`config.mk`:
```
export PLATFORM = asap7
export DESIGN_NAME = decode_queue
export DESIGN_NICKNAME = d
export VERILOG_FILES = /design/src/rtl/decode_queue.sv
export SDC_FILE = /design/constraint.sdc
export NUM_CORES = 1
export LEC_CHECK = 0
export BUFFER_PORTS_ARGS = -buffer_cell BUFx2_ASAP7_75t_R
export CORE_UTILIZATION = 45
export CORNER = TC
export CTS_CLUSTER_DIAMETER = 50
export CTS_CLUSTER_SIZE = 28
export DETAILED_ROUTE_END_ITERATION = 7
export GPL_ROUTABILITY_DRIVEN = 0
export PLACE_DENSITY_LB_ADDON = 0.1
export SLEW_MARGIN = 20
export SYNTH_ARGS = -nofsm -noshare
export SYNTH_HDL_FRONTEND = slang
export SYNTH_SLANG_ARGS = --single-unit
```
`constraint.sdc`:
```
# times in ps, capacitances in fF
create_clock -name clk -period 520 [get_ports clk]
set_input_delay 52 -clock clk [delete_from_list [all_inputs] [get_ports clk]]
set_output_delay 52 -clock clk [all_outputs]
set_load 2 [all_outputs]
```
`src/rtl/decode_queue.sv`:
```
// Instruction buffer plus RV32I decode between fetch and dispatch.
// A DEPTH-entry FIFO holds fetched instructions; the head entry is decoded combinationally.
module decode_queue #(
  parameter int DEPTH   = 8,
  parameter int ORDER_W = 64
) (
  input  logic                       clk,
  input  logic                       rst,
  input  logic                       in_valid,
  output logic                       in_ready,
  input  logic [31:0]                in_inst,
  input  logic [31:0]                in_pc,
  input  logic [ORDER_W-1:0]         in_order,
  input  logic                       flush,
  output logic                       out_valid,
  input  logic                       out_ready,
  output logic [31:0]                out_inst,
  output logic [31:0]                out_pc,
  output logic [ORDER_W-1:0]         out_order,
  output logic [6:0]                 out_opcode,
  output logic [2:0]                 out_funct3,
  output logic [6:0]                 out_funct7,
  output logic [4:0]                 out_rs1_addr,
  output logic [4:0]                 out_rs2_addr,
  output logic [4:0]                 out_rd_addr,
  output logic [31:0]                out_imm,
  output logic [3:0]                 out_aluop,
  output logic                       out_regf_we,
  output logic                       out_use_rs1,
  output logic                       out_use_rs2,
  output logic                       out_illegal,
  output logic [$clog2(DEPTH):0]     count
);

  localparam int AW = $clog2(DEPTH);
  localparam int CW = AW + 1;

  localparam logic [6:0] OP_LUI    = 7'b0110111;
  localparam logic [6:0] OP_AUIPC  = 7'b0010111;
  localparam logic [6:0] OP_JAL    = 7'b1101111;
  localparam logic [6:0] OP_JALR   = 7'b1100111;
  localparam logic [6:0] OP_BRANCH = 7'b1100011;
  localparam logic [6:0] OP_LOAD   = 7'b0000011;
  localparam logic [6:0] OP_STORE  = 7'b0100011;
  localparam logic [6:0] OP_IMM    = 7'b0010011;
  localparam logic [6:0] OP_REG    = 7'b0110011;

  localparam logic [6:0] F7_BASE = 7'b0000000;
  localparam logic [6:0] F7_ALT  = 7'b0100000;

  localparam logic [3:0] ALU_ADD  = 4'd0;
  localparam logic [3:0] ALU_SUB  = 4'd8;
  localparam logic [3:0] ALU_SRA  = 4'd9;
  localparam logic [3:0] ALU_NONE = 4'd15;

  function automatic logic signed [31:0] imm_i(input logic [31:0] i);
    return {{20{i[31]}}, i[31:20]};
  endfunction

  function automatic logic signed [31:0] imm_s(input logic [31:0] i);
    return {{20{i[31]}}, i[31:25], i[11:7]};
  endfunction

  function automatic logic signed [31:0] imm_b(input logic [31:0] i);
    return {{19{i[31]}}, i[31], i[7], i[30:25], i[11:8], 1'b0};
  endfunction

  function automatic logic signed [31:0] imm_u(input logic [31:0] i);
    return {i[31:12], 12'b0};
  endfunction

  function automatic logic signed [31:0] imm_j(input logic [31:0] i);
    return {{11{i[31]}}, i[31], i[19:12], i[20], i[30:21], 1'b0};
  endfunction

  logic [31:0]        inst_mem  [DEPTH];
  logic [31:0]        pc_mem    [DEPTH];
  logic [ORDER_W-1:0] order_mem [DEPTH];

  logic [AW-1:0] head_q, head_d;
  logic [AW-1:0] tail_q, tail_d;
  logic [CW-1:0] count_q, count_d;

  logic enq, deq;

  assign in_ready  = (count_q != CW'(DEPTH));
  assign out_valid = (count_q != '0);
  assign enq       = in_valid && in_ready;
  assign deq       = out_valid && out_ready;
  assign count     = count_q;

  always_comb begin
    head_d  = head_q;
    tail_d  = tail_q;
    count_d = count_q;
    if (flush) begin
      head_d  = '0;
      tail_d  = '0;
      count_d = '0;
    end else begin
      if (enq) tail_d = tail_q + AW'(1);
      if (deq) head_d = head_q + AW'(1);
      if (enq && !deq)      count_d = count_q + CW'(1);
      else if (deq && !enq) count_d = count_q - CW'(1);
    end
  end

  always_ff @(posedge clk or negedge rst) begin
    if (!rst) begin
      head_q  <= '0;
      tail_q  <= '0;
      count_q <= '0;
    end else begin
      head_q  <= head_d;
      tail_q  <= tail_d;
      count_q <= count_d;
    end
  end

  // Payload storage carries no reset; entries are only observed while counted valid.
  always_ff @(posedge clk) begin
    if (enq && !flush) begin
      inst_mem[tail_q]  <= in_inst;
      pc_mem[tail_q]    <= in_pc;
      order_mem[tail_q] <= in_order;
    end
  end

  logic [31:0] h;
  logic        ill;
  assign h = inst_mem[head_q];

  always_comb begin
    out_inst     = '0;
    out_pc       = '0;
    out_order    = '0;
    out_opcode   = '0;
    out_funct3   = '0;
    out_funct7   = '0;
    out_rs1_addr = '0;
    out_rs2_addr = '0;
    out_rd_addr  = '0;
    out_imm      = '0;
    out_aluop    = '0;
    out_regf_we  = 1'b0;
    out_use_rs1  = 1'b0;
    out_use_rs2  = 1'b0;
    out_illegal  = 1'b0;
    ill          = 1'b0;
    if (out_valid) begin
      out_inst     = h;
      out_pc       = pc_mem[head_q];
      out_order    = order_mem[head_q];
      out_opcode   = h[6:0];
      out_funct3   = h[14:12];
      out_funct7   = h[31:25];
      out_rs1_addr = h[19:15];
      out_rs2_addr = h[24:20];
      out_rd_addr  = h[11:7];
      out_aluop    = ALU_ADD;
      case (h[6:0])
        OP_LUI, OP_AUIPC: begin
          out_imm     = imm_u(h);
          out_regf_we = 1'b1;
        end
        OP_JAL: begin
          out_imm     = imm_j(h);
          out_regf_we = 1'b1;
        end
        OP_JALR, OP_LOAD: begin
          out_imm     = imm_i(h);
          out_use_rs1 = 1'b1;
          out_regf_we = 1'b1;
        end
        OP_BRANCH: begin
          out_imm     = imm_b(h);
          out_use_rs1 = 1'b1;
          out_use_rs2 = 1'b1;
        end
        OP_STORE: begin
          out_imm     = imm_s(h);
          out_use_rs1 = 1'b1;
          out_use_rs2 = 1'b1;
        end
        OP_IMM: begin
          out_imm     = imm_i(h);
          out_use_rs1 = 1'b1;
          out_regf_we = 1'b1;
          out_aluop   = {1'b0, h[14:12]};
          if (h[14:12] == 3'b101 && h[31:25] == F7_ALT) out_aluop = ALU_SRA;
        end
        OP_REG: begin
          out_use_rs1 = 1'b1;
          out_use_rs2 = 1'b1;
          out_regf_we = 1'b1;
          // add/sub and srl/sra share funct3; funct7 picks the variant
          if (h[31:25] == F7_BASE)                              out_aluop = {1'b0, h[14:12]};
          else if (h[31:25] == F7_ALT && h[14:12] == 3'b000)    out_aluop = ALU_SUB;
          else if (h[31:25] == F7_ALT && h[14:12] == 3'b101)    out_aluop = ALU_SRA;
          else                                                  ill       = 1'b1;
        end
        default: ill = 1'b1;
      endcase
      if (ill) begin
        out_illegal = 1'b1;
        out_regf_we = 1'b0;
        out_use_rs1 = 1'b0;
        out_use_rs2 = 1'b0;
        out_imm     = '0;
        out_aluop   = ALU_NONE;
      end
      if (h[11:7] == 5'd0) out_regf_we = 1'b0;
    end
  end

endmodule

```
After elaboration in Yosys (flattened, before gate mapping)
Memory sizes are Yosys's and may differ from the RTL's.
Index checks and enable logic that the tools add are counted.
Widths: inputs -> output; s select.
- eq/ne operators: 12
- $mul: 0
- magnitude comparators: 0
- muxes and demuxes: 45
- reduce and logical (&&, ||, !) cells: 23
- bitwise operators: 0
- shift operators: 0
- divide/modulo/power cells: 0
- add/sub/neg operators: 4
- operators with widths (kind ; number):
    $pmux 32 s5 ; 1
    $mux 32 ; 4
    $mux 64 ; 1
    $mux 4 ; 9
    $eq 7x6->1 const B ; 4
    $eq 7x7->1 const B ; 3
    $mux 1 ; 18
    $mux 3 ; 5
    $mux 5 ; 3
    $eq 7x5->1 const B ; 2
    $mux 7 ; 2
    $pmux 4 s2 ; 1
    $reduce_or 8->1 ; 1
    $eq 7x2->1 const B ; 1
    $logic_and 1x1->1 ; 7
    $logic_not 7->1 ; 1
    $reduce_or 7->1 ; 1
    $add 3x1->3 const B ; 2
    $reduce_or 3->1 ; 2
    $reduce_or 6->1 ; 1
    $logic_not 5->1 ; 1
    $add 4x1->4 const B ; 1
    $ne 4x4->1 const B ; 1
    $reduce_bool 2->1 ; 2
    8 further kinds ; 10
- RAM bits: 1024
- flip-flop bits (word level): 10
- latch bits: 0
- memories: 3
- memory bits (read-only): 0
- memory list (name ; depth ; bits a word ; read ports ; clocked after memory_dff ; write ports ; line ; RTL):
    order_mem ; 8 ; 64 ; 1 ; 0 ; 1 ; 78 ; logic [ORDER_W-1:0] order_mem [DEPTH];
    inst_mem ; 8 ; 32 ; 1 ; 0 ; 1 ; 76 ; logic [31:0] inst_mem [DEPTH];
    pc_mem ; 8 ; 32 ; 1 ; 0 ; 1 ; 77 ; logic [31:0] pc_mem [DEPTH];

Longest topological paths before layout
Gate-level depths: netlist of the first run.
An unclocked memory read counts as a cell.
- word-level depth: 11
- mapped depth: 13

Worst setup path after synthesis of the first run
OpenSTA, ideal clock, no wires.
- path type: reg2out
- start: register head_q[0]
- end: output out_imm[21]
- path buffers: 4
- stages on the path, launching flop included: 12
- data arrival time: 377.7 ps
- slack: 90.3 ps
- cell sequence: DFFASRHQNx1 -> BUFx6f -> BUFx3 -> OA211x2 -> OR3x1 -> AND2x2 -> OA22x2 -> OA211x2 -> BUFx3 -> OA21x2 -> BUFx2 -> AO21x1
- longest elaborated chain between the ends: 10
- ends and longest elaborated chain (item ; line ; RTL):
    start: declaration ; 80 ; logic [AW-1:0] head_q, head_d;
    start signal: assignment ; 110 ; head_q <= '0;
    start signal: assignment ; 114 ; head_q <= head_d;
    $mem_v2 8x32 (*) ; -- ;
    $eq 7x6->1 or $eq 3x3->1 (tied branches) ; 198, 199 ;
    $logic_and 1x1->1 ; 199 ; else if (h[31:25] == F7_ALT && h[14:12] == 3'b101) out_aluop = ALU_SRA;
    $mux 1 ; 199 ;
    $mux 1 ; 198 ; else if (h[31:25] == F7_ALT && h[14:12] == 3'b000) out_aluop = ALU_SUB;
    $mux 1 ; 197 ; if (h[31:25] == F7_BASE) out_aluop = {1'b0, h[14:12]};
    $pmux 1 s2 ; 161 ; case (h[6:0])
    $mux 1 ; 150 ; if (out_valid) begin
    $mux 32 (*) ; 204 ; if (ill) begin
    $mux 32 (*) ; 150 ;
    end: declaration ; 26 ; output logic [31:0] out_imm,
Every way passes the cells marked *; elsewhere a longest branch is shown, timed or not. The select of a mux whose other input is x is not followed.

Worst setup path after layout of the first run
- start: register head_q[0]
- end: output out_imm[13]
Same word-level chain as after synthesis.

==> impl_metrics.toml, run 1 <==
[placed_design]
dp_cells = 5953
place_hpwl_mm = 9.24
io_buffers = 338
place_ws_ps = 10.5

[critical_path]
critPathCaptureType = "primary output"
crit_type = "flop to primary output"
start_kind = "flop"
critPathLaunch = "head_q[0]$_DFFE_PN0P_"
r2r_start = "count[3]$_DFFE_PN0P_"
arrival_ps = 522
rrSetupSlack_ps = 54
crit_fanout = 8
cp.required_ps = 468

[status]
violations = "setup timing"
outcome = "complete, but fails checks"

[yosys]
synthCells = 5600
yosysSeqAreaShare_pct = 43.7
syn_avg_cell_area_um2 = 0.124
synthesis.area_um2 = 693
synthTopCellsByCount = "1098 x AO21x1, 1033 x NOR2x1, 1024 x DFFHQNx1, 473 x INVx1, 470 x OA211x2"
synth_area_leader_cell = "DFFHQNx1"
yosysTopAreaCellShare_pct = 43.1
yosysWarnings = 1
synth_seq_cells = 1034
netlist_top_cells_area = "DFFHQNx1 43%, AO21x1 14%, NOR2x1 13%, OA211x2 7.9%, NAND2x1 5.9%"
synthMostInstantiatedCell = "AO21x1"
async_flop_share_pct = 0.967
ys.flop_type = "DFFHQNx1"
synth_cell_types = 36

[route]
wl_m3_mm = 7.55
m2_length_mm = 7.30
first_pass_iters = 4
wl_m4_mm = 1.32
wl_per_cell_um = 2.56
drt_iter0_drc = 1042
vias = 48753
highest_layer = "M5"
drt-total-wl_mm = 16.5
ant_nets = 0
drcViolationCount = 0
routed_via_density = 7.57

[finish]
stdcell_count = 6441
final_layout_size_suffix_gt1_share_pct = 27.8
num-fill-cells = 8177
final_nets = 6208
finalCoreUtilization_pct = 50.8
antenna_cells = 0
area_growth_pct = 12.6

[floorplan]
rows = 145
start_util_pct = 45.1
die_x_um = 41.2
die_area_mm2 = 0.00170
ios = 339
die_y_um = 41.2
core-area_mm2 = 0.00153

[sta]
holdWs_ps = 11.3
max_freq_mhz = 1740
period_share_pct = 110
setup_viol = 47
rsz0062_at_grt = "true"
slew_headroom_pct = 17.1
worst_slew_pin_slew_ps = 265
drv_slew = 0
finalHoldViolCount = 0
fin_ws_ps = -54.4
period_minus_slack_ps = 574
fin_skew_ps = 14.0

[min_path]
hp-start = "in_order[21]"
min_path_type = "primary input to flop"

[cts]
cts_sinks = 1034
h-tree-depth = 2
cts_tree = "built"
clk_latency_ps = 107
clk_path_buf_depth = 3
cts.clk_slew.worst_paths_ps = 24
cts_made_buffers = 42
root_buffer = "BUFx8"

[global_route]
grt_max_degree = 155
grt_usage_pct = 10.8
grt_pass1_vias = 42297
overflow = 0
grt_pass1_wl_mm = 23.8

[pwr]
p_leak_nw = 728
total_power_w = 0.0107
power_density_mw_per_mm2 = 13700
peakVddDrop_uv = 6080

[job]
cap_viol_max_count = 0
==> worst paths after layout <==
check                                             endpoint  depth (start not counted)
max in group asynchronous            head_q[0]$_DFFE_PN0P_                          6
worst max-delay path                           out_imm[13]                         12
min in group asynchronous             count[2]$_DFFE_PN0P_                          6
worst min-delay path            order_mem[6][21]$_DFFE_PP_                          4
worst min register to register    inst_mem[6][3]$_DFFE_PP_                          2
worst max register to register  order_mem[5][63]$_DFFE_PP_                          9
==> cell families after synthesis <==
family                   share of synthesized area, %
AND/OR/NAND/NOR                                  25.0
AO/OA/AOI/OAI                                    23.0
flip-flops                                       43.7
buffers and inverters                            8.13
XOR/XNOR                                        0.116
adder cells (fa/ha/maj)                        0.0589
other                                         0.00632
==> metrics by stage <==
stage	setup TNS (ps)	area (um2)
2_1_floorplan	0	693
3_3_place_gp	0	707
3_5_place_dp	0	707
4_1_cts	-2316	761
5_1_grt	-2891	780
6_report	-1820	780
==> registers in the layout, indices dropped and copies added, names as in the netlist <==
signal and flops:
order_mem 512, inst_mem 256, pc_mem 256, count 4
head_q 3, tail_q 3
==> what timing repair did <==
item / in CTS / in global routing
resized for setup: 258 / 122
hold buffers: 313 / 1
endpoints found under the hold margin: 1044 / 2
endpoints found under the setup margin: 146 / 136
setup buffers: 38 / 30
gates cloned: 12 / 43
pin swaps: 140 / 58
==> cells in the final DEF, fill, tap and decap left out, drive strengths merged, types with 6 or more instances in the layout <==
cell / netlist / final
AND2: 93 / 93
AND3: 126 / 126
AND4: 6 / 6
AO21: 1098 / 1098
AO32: 7 / 7
BUF: 476 / 939
DFFASRHQN: 10 / 10
DFFHQN: 1024 / 1024
INV: 474 / 478
NAND2: 468 / 468
NOR2: 1033 / 1033
OA21: 9 / 10
OA211: 470 / 470
OA22: 12 / 12
OAI21: 12 / 12
OR2: 16 / 16
OR3: 232 / 232
TIEHI: 1 / 10
==> critical path, stage by stage, from the launching register on <==
cell and delay, ps:
DFFASRHQNx1 64, BUFx6f 28, BUFx6f 22, INVx8 10, BUFx12f 20, NAND2x2 8
OA211x2 37, OR3x2 43, AND3x1 22, OA211x2 54, AND2x2 47, AO21x1 28
BUFx2 22
==> where the power goes <==
part	total [W]	switching (W)	internal, W	leakage (nW)
Combinational	0.00509	0.00227	0.00281	479
Sequential	0.00429	0.000603	0.00369	229
Clock	0.00130	0.000758	0.000540	21.2
Total	0.0107	0.00363	0.00704	728
==> routing by layer <==
| layer | global-route usage [%] | vias to the layer above |
|---|---|---|
| M1 | - | 19316 |
| M2 | 28.0 | 27028 |
| M3 | 21.2 | 2160 |
| M4 | 2.21 | 249 |
| M5 | 1.55 | 0 |
| M6 | 0 | 0 |
| M7 | 0 | - |
==> cell type report <==
type	instances	area (um2)	share of cell area, %
multi-input combinational	3616	343	43.9
sequential	1034	302	38.8
timing repair buffer	893	89.1	11.4
inverter	474	21.0	2.70
clock buffer	46	13.1	1.68
tap	363	10.6	1.36
clock inverter	3	0.671	0.0860
tie	10	0.437	0.0561
timing repair inverter	2	0.175	0.0224
Power figures use the tool's default switching activity.
==> inputs of run 2 (changes only) <==
--- a/config.mk
+++ b/config.mk
@@ -6,13 +6,13 @@
 export NUM_CORES = 1
 export LEC_CHECK = 0
 export BUFFER_PORTS_ARGS = -buffer_cell BUFx2_ASAP7_75t_R
-export CORE_UTILIZATION = 45
+export CORE_UTILIZATION = 35
 export CORNER = TC
 export CTS_CLUSTER_DIAMETER = 50
 export CTS_CLUSTER_SIZE = 28
 export DETAILED_ROUTE_END_ITERATION = 7
 export GPL_ROUTABILITY_DRIVEN = 0
-export PLACE_DENSITY_LB_ADDON = 0.1
+export PLACE_DENSITY = 0.5
 export SLEW_MARGIN = 20
 export SYNTH_ARGS = -nofsm -noshare
 export SYNTH_HDL_FRONTEND = slang
==> impl_metrics.toml, run 2 (synthesis results as in run 1) <==
[route]
wl_per_cell_um = 2.73
drt-total-wl_mm = 17.5
routed_via_density = 7.55
drcViolationCount = 0
drt_iter0_drc = 965
vias = 48499
first_pass_iters = 4
ant_nets = 0

[sta]
holdWs_ps = 12.8
setup_viol = 75
fin_skew_ps = 10.8
period_share_pct = 108
rsz0062_at_grt = "true"
finalHoldViolCount = 0
drv_slew = 0
fin_ws_ps = -43.3
setup-tns-final_ps = -1586
slew_headroom_pct = 22.3
worst_slew_pin_slew_ps = 249
period_minus_slack_ps = 563
max_freq_mhz = 1780

[placed_design]
io_buffers = 338
place_hpwl_mm = 9.77
dpl_cell_area_um2 = 709
place_ws_ps = 27.6

[min_path]
whs_endpoint = "inst_mem[3][4]$_DFFE_PP_"
min_path_type = "primary input to flop"
worstHoldPathCells = 3
hp-start = "in_inst[4]"

[finish]
regMostFlops = "order_mem"
final_layout_size_suffix_gt1_share_pct = 27.3
fin_area_um2 = 784
reg_top3 = "order_mem: 512 flops, inst_mem: 256 flops, pc_mem: 256 flops"
final_common_cell = "AO21x1"
final_nets = 6141
antenna_cells = 0
final_cell_mix = "1096 x AO21x1, 1032 x NOR2x1, 1024 x DFFHQNx1"
area_growth_pct = 13.2
num-fill-cells = 9679
finalCoreUtilization_pct = 39.8
largest_reg_flops = 512

[floorplan]
ios = 339
core-area_mm2 = 0.00197
die_y_um = 46.5
die_x_um = 46.5
rows = 164
start_util_pct = 35.2
die_area_mm2 = 0.00216

[global_route]
grt_pass1_vias = 42232
grt_max_degree = 145
grt_usage_pct = 9.06
grt_util_m4_pct = 1.76
use_m2_pct = 23.6
grt-busiest-layer = "M2"
grt_pass1_wl_mm = 24.8
overflow = 0
m3_usage_pct = 17.4

[critical_path]
rrSetupSlack_ps = 72
start_kind = "flop"
critPathCaptureType = "primary output"
r2r_start = "count[2]$_DFFE_PN0P_"
worst_r2r_path_depth = 9
r2r-end = "order_mem[1][37]$_DFFE_PP_"
crit_type = "flop to primary output"
cp.required_ps = 468
crit_fanout = 7
arrival_ps = 511

[pwr]
power_density_mw_per_mm2 = 14100
peakVddDrop_uv = 5860
p_leak_nw = 732

[status]
outcome = "complete, but fails checks"
violations = "setup timing"

[cts]
h-tree-depth = 2
clk_latency_ps = 93
cts_made_buffers = 42
cts_tree = "built"
cts_sinks = 1034
cts.clk_slew.worst_paths_ps = 24
root_buffer = "BUFx16f"
clk_path_buf_depth = 3

[job]
cap_viol_max_count = 0
## run 2: changes by cell type in the layout (fill, tap and decap cells not counted), moves of 11 or more
cell / change
BUFx16f: -35
BUFx24: +46
NAND2x2: +11
BUFx2: -53
NAND2x1: -11
BUFx6f: -15
## run 2: timing repair
| item | in CTS | in global routing |
|---|---|---|
| setup endpoints to repair | 159 | 157 |
| gates resized for setup | 229 | 170 |
| hold buffers | 278 | 0 |
| cloned | 14 | 37 |
| hold endpoints to repair | 1038 | 0 |
| setup buffers | 13 | 37 |
| pin swaps | 111 | 127 |
## run 2: power breakdown
part           total [W]  switching, W  internal (W)
Combinational    0.00516       0.00231       0.00285
Sequential       0.00430      0.000612       0.00369
Clock            0.00162      0.000772      0.000845
Total             0.0111       0.00369       0.00739
## run 2: worst max-delay path by stage
stage          slack, ps  cells past startpoint           end                   from
2_1_floorplan         90                     11   out_imm[21]  head_q[0]$_DFFE_PN0P_
3_3_place_gp          33                      9   out_imm[15]  head_q[0]$_DFFE_PN0P_
3_5_place_dp          28                      9  out_aluop[0]  head_q[0]$_DFFE_PN0P_
4_1_cts              -40                     11  out_aluop[0]  head_q[0]$_DFFE_PN0P_
5_1_grt              -58                     12  out_aluop[0]  head_q[0]$_DFFE_PN0P_
6_report             -43                     11  out_aluop[0]  head_q[0]$_DFFE_PN0P_
## run 2: critical path: stages (launching register included)
cell and delay [ps]:
DFFASRHQNx1 72, BUFx6f 28, BUFx6f 19, BUFx16f 20
OA211x2 35, OR3x2 43, AND2x4 25, OA22x2 25
OA211x2 50, AOI211x1 38, AO221x1 33, BUFx3 21
## run 2: per-stage QoR
step	instances	total power, W
after CTS	6344	0.0107
after detailed placement	5991	0.00879
after global placement	5988	0.00877
after global routing	6421	0.0115
final	6421	0.0111
after floorplan	5609	0.00799
## run 2: area by class of cell
class	instances	area [um2]	share of cell area, %
Timing Repair Buffer	827	85.0	10.8
Timing Repair inverter	1	0.0729	0.00930
Inverter	474	21.0	2.67
Tie cell	10	0.437	0.0558
Multi-Input combinational cell	3616	344	43.8
Tap cell	411	12.0	1.53
Sequential cell	1034	302	38.6
Clock buffer	48	19.4	2.47
## run 2: routing by layer
layer  wire length, um  part of all wire, %  up-vias
M5                 312                  1.8        4
M3                7930                   45     1955
M2                8100                   46    27135
M7                   0                    0        -
M1                   -                    -    19181
M4                1160                  6.6      224
M6                   7                0.040        0
==> inputs of run 3 (changes only) <==
--- a/config.mk
+++ b/config.mk
@@ -5,6 +5,7 @@
 export SDC_FILE = /design/constraint.sdc
 export NUM_CORES = 1
 export LEC_CHECK = 0
+export ABC_AREA = 1
 export BUFFER_PORTS_ARGS = -buffer_cell BUFx2_ASAP7_75t_R
 export CORE_UTILIZATION = 35
 export CORNER = TC
@@ -13,6 +14,7 @@
 export DETAILED_ROUTE_END_ITERATION = 7
 export GPL_ROUTABILITY_DRIVEN = 0
 export PLACE_DENSITY = 0.5
+export SKIP_LAST_GASP = 1
 export SLEW_MARGIN = 20
 export SYNTH_ARGS = -nofsm -noshare
 export SYNTH_HDL_FRONTEND = slang
==> constraint.sdc (replaced) <==
# times in ps, capacitances in fF
create_clock -name clk -period 678 [get_ports clk]
set_input_delay 67.8 -clock clk [delete_from_list [all_inputs] [get_ports clk]]
set_output_delay 67.8 -clock clk [all_outputs]
set_load 2 [all_outputs]
==> impl_metrics.toml, run 3 <==
[status]
outcome = "finished, final reports clean"

[finish]
antenna_cells = 0
final_cell_mix = "1024 x DFFHQNx1, 939 x AO21x1, 904 x NOR2x1"
final_layout_size_suffix_gt1_share_pct = 21.6
reg_top3 = "order_mem: 512 flops, inst_mem: 256 flops, pc_mem: 256 flops"
regMostFlops = "order_mem"
fin_area_um2 = 758
final_nets = 6109
final_common_cell = "DFFHQNx1"
largest_reg_flops = 512
area_growth_pct = 5.70

[floorplan]
core-area_mm2 = 0.00204
die_x_um = 47.3
ios = 339
die_y_um = 47.3
rows = 167
start_util_pct = 35.2
die_area_mm2 = 0.00224

[route]
drt_iter0_drc = 1029
ant_nets = 0
wl_per_cell_um = 2.77
vias = 49018
drcViolationCount = 0
first_pass_iters = 4
routed_via_density = 7.66
drt-total-wl_mm = 17.7

[pwr]
peakVddDrop_uv = 2800
p_leak_nw = 701
power_density_mw_per_mm2 = 8800
net-switching-power_w = 0.00218
switching_share_pct = 32.7
p_comb_share_pct = 38.7
pwr-share-clk_pct = 18.3
intPower_w = 0.00449
sequentialPowerShare_pct = 43.1

[sta]
drv_slew = 0
holdWs_ps = 15.2
fin_ws_ps = 18.9
fin_skew_ps = 13.8
rsz0062_at_grt = "true"
period_minus_slack_ps = 659
slew_headroom_pct = 23.3
max_freq_mhz = 1520
setup_viol = 0
worst_slew_pin_slew_ps = 245
period_share_pct = 97.2
finalHoldViolCount = 0

[cts]
h-tree-depth = 2
clk_latency_ps = 96
cts_made_buffers = 42
cts_tree = "built"
clk_path_buf_depth = 3
cts.clk_slew.worst_paths_ps = 21
root_buffer = "BUFx16f"
cts_sinks = 1034

[critical_path]
cp_slowest_cell = "DFFASRHQNx1"
critical-path-top-delay-family = "buffers and inverters"
start_kind = "flop"
critical-path-max-stage-delay_ps = 77
cp_cell_sequence = "INVx5 > BUFx4f > BUFx10 > BUFx24 > AO21x1 > AOI21x1 > OA211x2 > BUFx2"
crit_fanout = 41
crit_type = "flop to primary output"
r2r_start = "count[0]$_DFFE_PN0P_"
crit_buf_inv = 5
arrival_ps = 591
cp.required_ps = 610
critPathLaunch = "head_q[1]$_DFFE_PN0P_"
critPathCaptureType = "primary output"

[yosys]
yosysTopAreaCellShare_pct = 41.6
synthTopCellsByCount = "1024 x DFFHQNx1, 940 x AO21x1, 905 x NOR2x1, 803 x INVx1, 481 x NAND2x1"
ys.flop_type = "DFFHQNx1"
syn_avg_cell_area_um2 = 0.124
synth_area_leader_cell = "DFFHQNx1"
synth_compound_area_share_pct = 28.7
yosysSeqAreaShare_pct = 42.1
synthSimpleGateAreaFrac_pct = 18.3
synthAdderAreaFrac_pct = 0.0569
synthesis.area_um2 = 718
synth_cell_types = 38
synthCells = 5791
synthMostInstantiatedCell = "DFFHQNx1"
async_flop_share_pct = 0.967
synth_comb_area_leader = "compound AO/OA/AOI/OAI gates"
synth-xor-area-share_pct = 0.0447
netlist_top_cells_area = "DFFHQNx1 42%, AO21x1 11%, NOR2x1 11%, OA21x2 6.4%, NAND2x1 5.9%"
synth_seq_cells = 1034
yosysWarnings = 1

[global_route]
grt_pass1_vias = 43838
overflow = 0
grt_usage_pct = 9.28
grt_max_degree = 100
grt_pass1_wl_mm = 25.9

[job]
cap_viol_max_count = 0

[min_path]
min_path_type = "primary input to flop"
hp-start = "in_pc[7]"

[placed_design]
place_ws_ps = 75.2
dpl_cell_area_um2 = 728
io_buffers = 338
place_hpwl_mm = 10.9
[run 3: changes by cell type after synthesis, sizes merged, moves of 16 or more]
cell   delta
AND3    -118
OA211   -372
OAI21    +73
OR3     -220
AO21    -158
AND2     -58
AO221   +214
OA21    +442
INV     +339
AO22     +18
OR2      -16
AOI21   +167
NOR2    -116
NAND2    +27
[run 3: power by group through the flow]
stage	sequential, W	clock, W	combinational [W]
floorplan	0.00294	0	0.00210
global placement	0.00296	0	0.00257
detailed placement	0.00296	0	0.00257
CTS	0.00288	0.00124	0.00260
global route	0.00290	0.00129	0.00273
finish	0.00288	0.00122	0.00258
[run 3: stage by stage]
stage                     std cells  power [W]  TNS (ps)  util, %
final                          6400    0.00668         0     37.2
after global routing           6400    0.00691     -13.7     37.2
after CTS                      6393    0.00673         0     37.1
after detailed placement       6208    0.00553         0     35.7
after global placement         6206    0.00553         0     35.7
after floorplan                5800    0.00504         0        -
[run 3: layout make-up]
class,count,area [um2]
tie cells,10,0.437
fillers,9996,1280
clock buffers,49,18.3
inverters,813,36.0
repair buffers,595,50.0
flip-flops and latches,1034,302
clock inverters,3,0.671
well taps,418,12.2
multi-input cells,3478,338
[run 3: final timing paths]
path	end	slack, ps	depth (start not counted)
min in group asynchronous	count[0]$_DFFE_PN0P_	20	4
max reg2reg	order_mem[7][27]$_DFFE_PP_	189	9
min	pc_mem[4][7]$_DFFE_PP_	15	3
max	out_order[28]	19	8
min reg2reg	order_mem[4][37]$_DFFE_PP_	64	2
max in group asynchronous	head_q[0]$_DFFE_PN0P_	628	4
[run 3: logic make-up after synthesis]
kind of cell / after synthesis
xor gates and xnor gates: 2
buffers and inverters: 1278
other: 1
AOI/OAI and AO/OA: 1996
DFF: 1034
and+or+nand+nor: 1478
adders and majority gates: 2
[run 3: tightest hold or removal path, delay by kind of cell]
| family | cells | cell delay, ps |
|---|---|---|
| buffers and inverters | 2 | 35 |
| AOI/OAI and AO/OA | 1 | 24 |
[run 3: repair_timing]
action / in CTS / in global routing
hold buffers: 132 / 3
pin swaps: 0 / 4
endpoints found under the hold margin: 403 / 7
resized for setup: 1 / 8
endpoints found under the setup margin: 26 / 30
setup buffers: 1 / 1
[run 3: routing by layer]
| layer | GRT usage, % | wire (um) | up-vias |
|---|---|---|---|
| M7 | 0 | 0 | - |
| M3 | 18.1 | 8110 | 1993 |
| M2 | 24.3 | 8230 | 27717 |
| M1 | - | - | 19052 |
| M5 | 1.28 | 315 | 0 |
| M6 | 0 | 0 | 0 |
| M4 | 1.47 | 1090 | 256 |
